## src/rtl/prim_sequencer.sv

```systemverilog
// prim_sequencer: program-driven initiator issuing mul/sqr/add primitives from a synchronous ROM
module prim_sequencer #(
  parameter int PC_W = 8,
  parameter int TO_W = 12
) (
  input  logic            clk,
  input  logic            rst,
  input  logic            start,
  output logic [PC_W-1:0] pc,
  input  logic [9:0]      instr,
  output logic [1:0]      prim_mode,
  output logic            prim_rst,
  input  logic            prim_done,
  output logic            busy,
  output logic            done,
  output logic            err
);
  typedef enum logic [2:0] {IDLE, FETCH, DECODE, LAUNCH, RUN, NEXT, FINISH} state_t;
  state_t state, state_n;
  logic [4:0] rep_cnt;
  logic [TO_W-1:0] to_cnt;
  logic ctrl, pc_last, timeout, ovf;
  assign ctrl = &instr[9:8];
  assign pc_last = &pc;
  assign timeout = state == RUN && !prim_done && to_cnt == {{(TO_W-1){1'b1}}, 1'b0};
  assign ovf = state == NEXT && rep_cnt == 5'd0 && pc_last;
  always_comb begin
    state_n = state;
    case (state)
      IDLE:    state_n = start ? FETCH : IDLE;
      FETCH:   state_n = DECODE;
      DECODE:  state_n = !ctrl ? LAUNCH : instr[7] ? FINISH : NEXT;
      LAUNCH:  state_n = RUN;
      RUN:     state_n = prim_done ? NEXT : timeout ? IDLE : RUN;
      NEXT:    state_n = rep_cnt != 5'd0 ? LAUNCH : pc_last ? IDLE : FETCH;
      FINISH:  state_n = IDLE;
      default: state_n = IDLE;
    endcase
  end
  always_ff @(posedge clk or negedge rst) begin
    if (!rst) begin
      state     <= IDLE;
      pc        <= '0;
      prim_mode <= 2'd0;
      prim_rst  <= 1'b1;
      busy      <= 1'b0;
      done      <= 1'b0;
      err       <= 1'b0;
      rep_cnt   <= 5'd0;
      to_cnt    <= '0;
    end else begin
      state    <= state_n;
      busy     <= state_n != IDLE;
      prim_rst <= state_n == IDLE || state_n == LAUNCH;
      done     <= state_n == FINISH;
      if (state == IDLE && start) begin
        pc  <= '0;
        err <= 1'b0;
      end
      if (state == DECODE) begin
        if (!ctrl) prim_mode <= instr[9:8];
        rep_cnt <= ctrl ? 5'd0 : instr[4:0];
      end
      if (state == LAUNCH) to_cnt <= '0;
      else if (state == RUN) to_cnt <= to_cnt + 1'b1;
      if (state == NEXT) begin
        if (rep_cnt != 5'd0) rep_cnt <= rep_cnt - 5'd1;
        else if (!pc_last) pc <= pc + 1'b1;
      end
      if (timeout || ovf) err <= 1'b1;
    end
  end
endmodule

```

## config.mk

```make
export PLATFORM = asap7
export DESIGN_NAME = prim_sequencer
export DESIGN_NICKNAME = d
export VERILOG_FILES = /design/src/rtl/prim_sequencer.sv
export SDC_FILE = /design/constraint.sdc
export NUM_CORES = 1
export LEC_CHECK = 0
export BUFFER_PORTS_ARGS = -buffer_cell BUFx2_ASAP7_75t_R
export CORE_MARGIN = 1
export CORE_UTILIZATION = 50
export CORNER = TC
export CTS_CLUSTER_SIZE = 10
export DETAILED_ROUTE_END_ITERATION = 6
export PLACE_DENSITY = 0.83
export SETUP_SLACK_MARGIN = 15.0
export SYNTH_ARGS = -nofsm -noshare
export SYNTH_HDL_FRONTEND = slang
export SYNTH_SLANG_ARGS = --single-unit
```

## constraint.sdc

```tcl
# times in ps, capacitances in fF
create_clock -name clk -period 550 [get_ports clk]
set_input_delay 27.5 -clock clk [delete_from_list [all_inputs] [get_ports clk]]
set_output_delay 27.5 -clock clk [all_outputs]
set_load 2 [all_outputs]
```

==> results.tsv, run 1 <==
stage	metric	value	unit
clock_tree	clkTransAtPathRegs	29	ps
worst_setup_path	required	585	ps
synth	synth_area_per_cell	0.140	um^2
pwr	comb_power_share	46.9	%
detailed_routing	wl_m3	228	um
placement	hpwl	349	um
timing	finalCriticalPeriod	351	ps
finish	num_antenna_cells	0	
detailed_routing	wl_m2	183	um
placement	port-buffer-count	25	
timing	finalCritPeriodShare	63.9	%
placement	gp_congestion	0.540	
synth	synth_comb_area_leader	compound AO/OA/AOI/OAI gates	
detailed_routing	wl_per_cell	1.48	um
synth	synth-compound-area-share	24.0	%
timing	hold_viol_final	0	
synth	ys_warn_count	1	
timing	finalClockSkew	5.20	ps
pwr	power	281	uW
finish	layout.nets	275	
run	maxCapViolCount	0	
floorplanning	start_util	51.6	%
clock_tree	cts_buffers	5	
timing	setup_slack	199	ps
pwr	power_density	8460	nW/um^2
detailed_routing	wl	469	um
worst_setup_path	cp-start-kind	flip-flop	
floorplanning	die_area	89.5	um^2
synth	ys_types	29	
timing	setup_tns	0	ps
clock_tree	cts_tree	done	
detailed_routing	drtAntennaViolNets	0	
synth	yosysSeqAreaShare	46.3	%
placement	dp_slack	205	ps
floorplanning	io_pins	28	
worst_setup_path	startpoint	state[2]	
detailed_routing	dr.pass1.iters	3	
worst_setup_path	r2r_start	state[2]	
detailed_routing	wl_m4	37	um
worst_setup_path	arrival	387	ps
worst_setup_path	reg2reg_setup_slack	199	ps
grt	grt_max_degree	35	
detailed_routing	top_layer	M5	
detailed_routing	vias	1988	
pwr	intPower	166	uW
clock_tree	cts_setup_buffers	0	
run_status	outcome	complete, no violations	
clock_tree	htree_levels	2	
finish	utilization	61.5	%
grt	gr-total-overflow	0	
detailed_routing	first_iter_violations	54	
timing	max_slew_margin	51.0	%
synth	synth_fa_ha_area_share	0	%
finish	fillers	304	
detailed_routing	drc	0	
worst_setup_path	rr_worst_depth	6	
worst_hold_path	hold_path.class	input port to flip-flop	
timing	slew_viol_final	0	
timing	setup_viol	0	
clock_tree	post_cts_resized	0	
clock_tree	cts.sinks	34	
pwr	power.share.sequential	36.0	%
worst_setup_path	critical_path.max_fanout	11	
floorplanning	die_height	9.46	um
clock_tree	clockBufferDepth	2	
grt	grt_pass1_wl	801	um
worst_setup_path	r2r-end	prim_rst	
floorplanning	rows	27	
timing	fmax	2850	MHz
clock_tree	insertion_delay	53	ps
finish	syn_to_final_growth	19.3	%
finish	layout-drive-gt1-share	27.9	%
pwr	clock_power_share	17.1	%
synth	synth_xor_area_share	1.15	%
clock_tree	cts_hold_buf	3	
synth	synthCells	199	
floorplanning	coreArea	53.9	um^2
grt	grt_use_total	6.98	%
synth	netlist_area	27.8	um^2
timing	rsz0062_at_grt	false	
pwr	p_leak	0.0224	uW
detailed_routing	via_per_inst	6.29	
worst_setup_path	crit_end	prim_rst	
floorplanning	die_w	9.46	um
clock_tree	root_buffer	BUFx2	
pwr	p_sw	115	uW
synth	ys_ff_latch	34	
pwr	vdd_drop_max	1.99	mV
grt	grt_pass1_vias	1837	
worst_setup_path	worst_setup_path_end_kind	flip-flop	
timing	tightest_slew	157	ps
worst_setup_path	crit_type	flip-flop to flip-flop	
synth	synth_simple_gate_area_share	21.9	%
pwr	switching_share	40.9	%
==> area by class of cell <==
type / instances / area, um^2 / share of cell area, %
clock buffer: 8 / 0.816 / 2.46
inverter: 28 / 1.22 / 3.69
multi-input combinational: 129 / 13.1 / 39.4
sequential: 34 / 12.9 / 38.8
tap: 54 / 1.57 / 4.75
tie: 34 / 1.49 / 4.48
timing repair buffer: 29 / 2.11 / 6.37
==> stage by stage <==
stage,instance area [um^2],hold WS [ps],instances
global placement,32.1,55.7,304
finish,33.2,5.11,316
floorplan,29.3,0.832,232
detailed placement,32.1,55.4,304
global route,33.2,1.90,316
CTS,33.1,0.0877,315
==> per-layer routing <==
metal / track usage, % / up-vias
M7: 0 / -
M4: 2.45 / 16
M6: 0 / 0
M5: 3.04 / 0
M1: - / 780
M3: 13.3 / 99
M2: 15.5 / 1093
==> how the worst min path moves through the flow <==
stage,start,end,slack (ps),cells after the start
after floorplan,rst,prim_rst,0.8,0
after global placement,instr[4],rep_cnt[4],56,2
final,instr[1],rep_cnt[1],5,3
after global routing,instr[1],rep_cnt[1],2,3
after CTS,instr[9],prim_mode[0],0.09,3
after detailed placement,instr[4],rep_cnt[4],55,2
==> flip-flops by register name, summed over array words and instances, names as in the netlist <==
| register | cells |
|---|---|
| state | 3 |
| err | 1 |
| pc | 8 |
| prim_rst | 1 |
| done | 1 |
| to_cnt | 12 |
| busy | 1 |
| prim_mode | 2 |
| rep_cnt | 5 |
==> cells by family (layout without fill, tap and decap cells) <==
family / after synthesis / count (layout)
xor+xnor: 2 / 2
compound gates: 60 / 60
other cells: 1 / 34
simple gates: 67 / 67
flops: 34 / 34
buf+inv: 35 / 65
==> power groups by stage <==
stage	clock (uW)	sequential [uW]	combinational (uW)
2_1_floorplan	0	100	120
3_3_place_gp	0	103	130
3_5_place_dp	0	103	131
4_1_cts	48.8	101	132
5_1_grt	50.9	103	139
6_report	48.1	101	132
==> Yosys cell counts <==
master	instances	area, um^2
AOI22x1	1	0.146
NAND2x2	1	0.146
BUFx6f	1	0.146
AOI21x1	2	0.233
OR5x1	1	0.117
INVx1	28	1.22
OR2x2	7	0.612
AO21x1	17	1.49
OR3x1	19	1.66
AND3x1	4	0.350
TIEHIx1	1	0.0437
AO221x1	2	0.292
AND2x2	8	0.700
AO211x2	1	0.233
OAI21x1	14	1.63
OA21x2	11	1.12
NOR2x1	6	0.525
OA222x2	1	0.175
AO32x1	5	0.583
AND4x1	3	0.306
DFFASRHQNx1	34	12.9
OAI22x1	2	0.292
OR3x2	1	0.102
XNOR2x2	1	0.160
OA211x2	4	0.467
XOR2x2	1	0.160
OR4x1	6	0.612
NAND2x1	11	0.962
BUFx2	6	0.437
==> critical path: stages (launching register included) <==
cell and delay (ps):
DFFASRHQNx1 83, INVx1 44, OR3x1 59, AOI21x1 45, AO221x1 46, OR3x2 42
NAND2x2 14
==> cell usage in the layout, fill, tap and decap left out, drive strengths merged <==
cell	n
XOR2	1
AO211	1
AO221	2
BUF	37
AND3	4
AND2	8
AND4	3
NAND2	12
OA21	11
OR4	6
OAI21	14
AO32	5
NOR2	6
TIEHI	34
OA222	1
OR3	20
AOI22	1
OR2	7
OA211	4
AOI21	2
XNOR2	1
DFFASRHQN	34
INV	28
OR5	1
AO21	17
OAI22	2
Note: power is estimated with default switching activity, not from simulation.
==> run 2: changes to the inputs <==
==> constraint.sdc (replaced) <==
# times in ps, capacitances in fF
create_clock -name clk -period 340 [get_ports clk]
set_input_delay 17 -clock clk [delete_from_list [all_inputs] [get_ports clk]]
set_output_delay 17 -clock clk [all_outputs]
set_load 2 [all_outputs]
==> run 2 against run 1 <==
Against the previous run: final area increased by 2.4%; highest routed layer unchanged; combinational power up 71%; largest power group unchanged; non-clock buffer count rose by 10; first-iteration DRC count is 7.4% lower.
==> results.tsv, run 2 (synthesized netlist as in run 1, its figures left out) <==
stage	metric	value	unit
timing	max_slew_margin	53.7	%
detailed_routing	wl_m2	181	um
worst_setup_path	slowest_stage	DFFASRHQNx1	
finish	syn_to_final_growth	22.2	%
worst_setup_path	arrival	339	ps
placement	port-buffer-count	25	
grt	grt_pass1_vias	1847	
finish	fin_cells	326	
grt	grt_max_degree	35	
clock_tree	clkTransAtPathRegs	32	ps
clock_tree	cts_hold_buf	9	
placement	hpwl	356	um
pwr	power_density	13700	nW/um^2
finish	final_common_cell	BUFx2	
worst_setup_path	required	375	ps
run_status	outcome	complete, no violations	
clock_tree	cts.sinks	34	
worst_setup_path	cpMostUsedCell	OR3x1	
worst_setup_path	crit_type	flip-flop to flip-flop	
clock_tree	cts_tree	done	
timing	finalClockSkew	5.00	ps
detailed_routing	drtAntennaViolNets	0	
timing	hold_viol_final	0	
clock_tree	clockBufferDepth	2	
clock_tree	htree_levels	2	
placement	post_dp_cell_area	32.5	um^2
detailed_routing	via_per_inst	6.34	
grt	grt_use_total	7.02	%
worst_setup_path	critical_path.max_fanout	6	
floorplanning	coreArea	53.9	um^2
worst_setup_path	rr_worst_depth	6	
detailed_routing	wl_m4	46	um
clock_tree	insertion_delay	51	ps
clock_tree	cts_setup_buffers	0	
grt	gr-total-overflow	0	
timing	setup_viol	0	
detailed_routing	wl_per_cell	1.47	um
detailed_routing	dr.pass1.iters	3	
detailed_routing	vias	2068	
timing	rsz0062_at_grt	false	
detailed_routing	wl	480	um
placement	gp_congestion	0.547	
finish	reg_top3	to_cnt: 12 flops, pc: 8 flops, rep_cnt: 5 flops	
worst_hold_path	hold_path.class	input port to flip-flop	
worst_setup_path	worst_setup_path_end_kind	flip-flop	
worst_setup_path	cp-start-kind	flip-flop	
worst_setup_path	cpPeakStageDelay	81	ps
floorplanning	start_util	51.6	%
clock_tree	cts_buffers	5	
pwr	p_leak	0.0236	uW
finish	final_cell_area	34.0	um^2
clock_tree	post_cts_resized	0	
finish	top_register	to_cnt	
clock_tree	root_buffer	BUFx2	
finish	layout_common_cells	40 x BUFx2, 34 x DFFASRHQNx1, 34 x TIEHIx1	
finish	largest_register_ffs	12	
timing	finalCritPeriodShare	89.6	%
finish	layout-drive-gt1-share	30.5	%
detailed_routing	first_iter_violations	50	
pwr	power	466	uW
grt	grt_pass1_wl	809	um
timing	fmax	3280	MHz
finish	num_antenna_cells	0	
worst_hold_path	worstHoldPathCells	3	
floorplanning	rows	27	
run	maxCapViolCount	0	
floorplanning	die_area	89.5	um^2
pwr	vdd_drop_max	3.97	mV
worst_setup_path	path_cells	OR3x1 > OR3x1 > OA211x2 > AO211x2 > OR3x2 > NAND2x2	
floorplanning	die_height	9.46	um
finish	layout.nets	285	
detailed_routing	drc	0	
placement	place_inst	309	
timing	finalCriticalPeriod	305	ps
floorplanning	die_w	9.46	um
timing	slew_viol_final	0	
timing	tightest_slew	148	ps
floorplanning	io_pins	28	
timing	setup_tns	0	ps
detailed_routing	wl_m3	236	um
run 2: cell count changes in the layout (fill, tap and decap cells not counted), sizes merged:
cell,before,now
BUF,37,47
run 2: final cells by class:
type                       instances  area, um^2
fill                             287        19.9
multi-input combinational        129        13.1
sequential                        34        12.9
timing repair buffer              39        2.92
tap                               54        1.57
tie                               34        1.49
inverter                          28        1.22
clock buffer                       8       0.816
run 2: path summary, 6_finish.rpt:
kind                       startpoint    endpoint  slack, ps
setup / recovery                pc[0]    prim_rst         35
hold / removal               instr[4]  rep_cnt[4]        0.6
setup reg to reg                pc[0]    prim_rst         35
hold reg to reg            rep_cnt[3]  rep_cnt[3]         55
max in group asynchronous         rst    prim_rst        269
min in group asynchronous         rst       pc[3]          2
run 2: critical path: cells and delay by family (launching register included):
kind / cells / cell delay (ps)
and+or+nand+nor: 4 / 143
AOI/OAI and AO/OA: 2 / 63
DFF: 1 / 81
run 2: routing by layer:
metal | GRT usage, % | share of wire (%) | vias to the layer above
M1 | - | - | 800
M2 | 15.8 | 38 | 1149
M3 | 13.7 | 49 | 105
M4 | 2.54 | 9.6 | 14
M5 | 2.37 | 3.3 | 0
M6 | 0 | 0 | 0
M7 | 0 | 0 | -
run 2: power breakdown:
part           switching [uW]  internal [uW]  total [uW]
registers                32.0            130         162
logic                     119            107         226
clock network            38.7           39.9        78.5
run 2: through the flow:
| step | utilization [%] | hold slack (ps) | setup slack, ps |
|---|---|---|---|
| final | 63.0 | 0.609 | 35.3 |
| after global routing | 63.0 | 0.0352 | 26.8 |
| after CTS | 63.0 | 0.108 | 35.3 |
| after detailed placement | 60.3 | 45.0 | 39.6 |
| after global placement | 60.3 | 44.7 | 42.2 |
| after floorplan | - | -9.67 | 37.2 |
==> run 3: changes to the inputs <==
--- a/config.mk
+++ b/config.mk
@@ -6,12 +6,14 @@
 export NUM_CORES = 1
 export LEC_CHECK = 0
 export BUFFER_PORTS_ARGS = -buffer_cell BUFx2_ASAP7_75t_R
+export CELL_PAD_IN_SITES_DETAIL_PLACEMENT = 2
+export CELL_PAD_IN_SITES_GLOBAL_PLACEMENT = 2
 export CORE_MARGIN = 1
-export CORE_UTILIZATION = 50
+export CORE_UTILIZATION = 39
 export CORNER = TC
 export CTS_CLUSTER_SIZE = 10
 export DETAILED_ROUTE_END_ITERATION = 6
-export PLACE_DENSITY = 0.83
+export PLACE_DENSITY = 0.92
 export SETUP_SLACK_MARGIN = 15.0
 export SYNTH_ARGS = -nofsm -noshare
 export SYNTH_HDL_FRONTEND = slang
==> run 3 against run 2 <==
Against the previous run: the run now ends with hold timing unresolved; clock-buffer cell count unchanged; global-route usage increased by 0.31 points; sequential cell count unchanged; largest power group unchanged; critical endpoint unchanged; largest cell class unchanged; setup slack got worse by 4.9 ps; sequential power about the same; critical path depth unchanged; first-iteration DRC count increased by 40%; wire length increased by 31%.
==> results.tsv, run 3 (synthesized netlist as in run 1, its figures left out) <==
stage	metric	value	unit
run_status	outcome	complete, but fails checks	
run_status	violations	hold timing	
finish	layout.nets	288	
worst_setup_path	reg2reg_setup_slack	30	ps
pwr	clock_power_share	16.7	%
grt	grt_pass1_vias	2071	
detailed_routing	wl_m3	320	um
floorplanning	die_w	10.4	um
floorplanning	io_pins	28	
clock_tree	insertion_delay	52	ps
finish	top_register	to_cnt	
placement	gp_congestion	0.518	
worst_setup_path	arrival	345	ps
finish	fillers	471	
floorplanning	die_area	109	um^2
timing	setup_viol	0	
timing	fmax	3230	MHz
pwr	switching_share	41.4	%
worst_setup_path	critical_path.max_fanout	5	
worst_setup_path	path_cells	OR4x1 > OR3x1 > OR3x1 > AO32x1 > OR3x2 > NAND2x2	
pwr	comb_power_share	49.4	%
detailed_routing	drtAntennaViolNets	0	
worst_setup_path	worst_setup_path_end_kind	flip-flop	
worst_hold_path	hold_path.class	input port to asynchronous set/reset pin	
clock_tree	cts_setup_buffers	0	
finish	final_common_cell	BUFx2	
pwr	power.share.sequential	33.9	%
pwr	p_leak	0.0241	uW
floorplanning	coreArea	67.8	um^2
worst_setup_path	r2r_start	to_cnt[9]	
clock_tree	clockBufferDepth	2	
floorplanning	die_height	10.4	um
floorplanning	start_util	41.0	%
pwr	intPower	279	uW
detailed_routing	wl_m2	250	um
clock_tree	cts.sinks	34	
clock_tree	post_cts_resized	0	
finish	largest_register_ffs	12	
finish	num_antenna_cells	0	
finish	syn_to_final_growth	23.7	%
clock_tree	cts_hold_buf	10	
placement	port-buffer-count	25	
pwr	vdd_drop_max	2.64	mV
detailed_routing	vias	2137	
grt	grt_pass1_wl	1.03	mm
timing	tightest_slew	156	ps
placement	place_inst	317	
timing	finalClockSkew	4.42	ps
clock_tree	clkTransAtPathRegs	31	ps
detailed_routing	wl_m4	41	um
finish	layout_common_cells	41 x BUFx2, 34 x DFFASRHQNx1, 34 x TIEHIx1	
grt	grt_use_total	7.33	%
detailed_routing	via_per_inst	6.38	
finish	fin_cells	335	
finish	seq_area	12.9	um^2
detailed_routing	wl_per_cell	1.88	um
detailed_routing	drc	0	
detailed_routing	wl	629	um
pwr	p_sw	197	uW
worst_setup_path	rr_worst_depth	6	
worst_setup_path	slowest_stage	DFFASRHQNx1	
timing	setup_tns	0	ps
floorplanning	rows	30	
clock_tree	cts_buffers	5	
timing	fin_hold_ws	-0.780	ps
worst_setup_path	crit_type	flip-flop to flip-flop	
worst_setup_path	cpMostUsedCell	OR3x1	
run	maxCapViolCount	0	
worst_setup_path	cpPeakStageDelay	80	ps
timing	hold_viol_final	3	
pwr	power_density	13800	nW/um^2
worst_setup_path	r2r-end	prim_rst	
finish	layout-drive-gt1-share	31.3	%
clock_tree	root_buffer	BUFx2	
timing	rsz0062_at_grt	false	
pwr	power	476	uW
timing	finalCriticalPeriod	310	ps
detailed_routing	dr.pass1.iters	4	
finish	utilization	50.8	%
grt	grt_max_degree	35	
finish	multiInputGateArea	13.1	um^2
timing	max_slew_margin	51.1	%
grt	gr-total-overflow	0	
timing	slew_viol_final	0	
detailed_routing	first_iter_violations	70	
finish	reg_top3	to_cnt: 12 flops, pc: 8 flops, rep_cnt: 5 flops	
worst_setup_path	required	376	ps
timing	finalCritPeriodShare	91.1	%
worst_setup_path	cp-start-kind	flip-flop	
placement	hpwl	432	um
clock_tree	htree_levels	2	
clock_tree	cts_tree	done	
-- run 3: cell count changes in the layout (fill, tap and decap cells not counted), sizes merged --
| cell | before | now |
|---|---|---|
| BUF | 47 | 50 |
-- run 3: routing by layer --
layer / GRT usage, % / part of all wire, % / up-vias
M7: 0 / 0 / -
M6: 0 / 0.16 / 0
M5: 2.21 / 2.4 / 2
M4: 1.84 / 6.5 / 20
M3: 15.1 / 51 / 104
M2: 16.6 / 40 / 1205
M1: - / - / 806
-- run 3: power by group through the flow --
stage | combinational, uW | clock (uW) | sequential, uW
after CTS | 235 | 80.6 | 161
after global routing | 247 | 83.7 | 164
after global placement | 225 | 0 | 163
final | 235 | 79.5 | 161
after detailed placement | 229 | 0 | 164
after floorplan | 195 | 0 | 162
-- run 3: how the worst max path moves through the flow --
stage | to | start | slack (ps) | depth (start not counted)
after global routing | prim_rst | to_cnt[9] | 23 | 6
after CTS | prim_rst | to_cnt[9] | 30 | 6
final | prim_rst | to_cnt[9] | 30 | 6
after detailed placement | prim_rst | to_cnt[9] | 36 | 6
after global placement | prim_rst | to_cnt[9] | 42 | 6
after floorplan | prim_rst | to_cnt[5] | 37 | 7
-- run 3: per-stage QoR --
| step | area, um^2 | worst slack [ps] | hold slack [ps] |
|---|---|---|---|
| final | 34.4 | 30.4 | -0.780 |
| after global routing | 34.4 | 23.2 | 2.25 |
| after CTS | 34.4 | 29.8 | 2.66 |
| after detailed placement | 32.9 | 36.5 | 44.6 |
| after global placement | 32.9 | 42.0 | 44.4 |
| after floorplan | 29.3 | 37.2 | -9.67 |
-- run 3: area by class of cell --
| class | count | area share (%) |
|---|---|---|
| Multi-Input combinational cell | 129 | 38.0 |
| Sequential cell | 34 | 37.5 |
| Timing Repair Buffer | 42 | 9.19 |
| Tap cell | 60 | 5.08 |
| Tie cell | 34 | 4.32 |
| Inverter | 28 | 3.56 |
| Clock buffer | 8 | 2.37 |
-- run 3: worst max-delay path: cells and delay by family, from the launching register on --
kind,cells,cell delay [ps]
simple gates,5,175
flops,1,80
compound gates,1,37
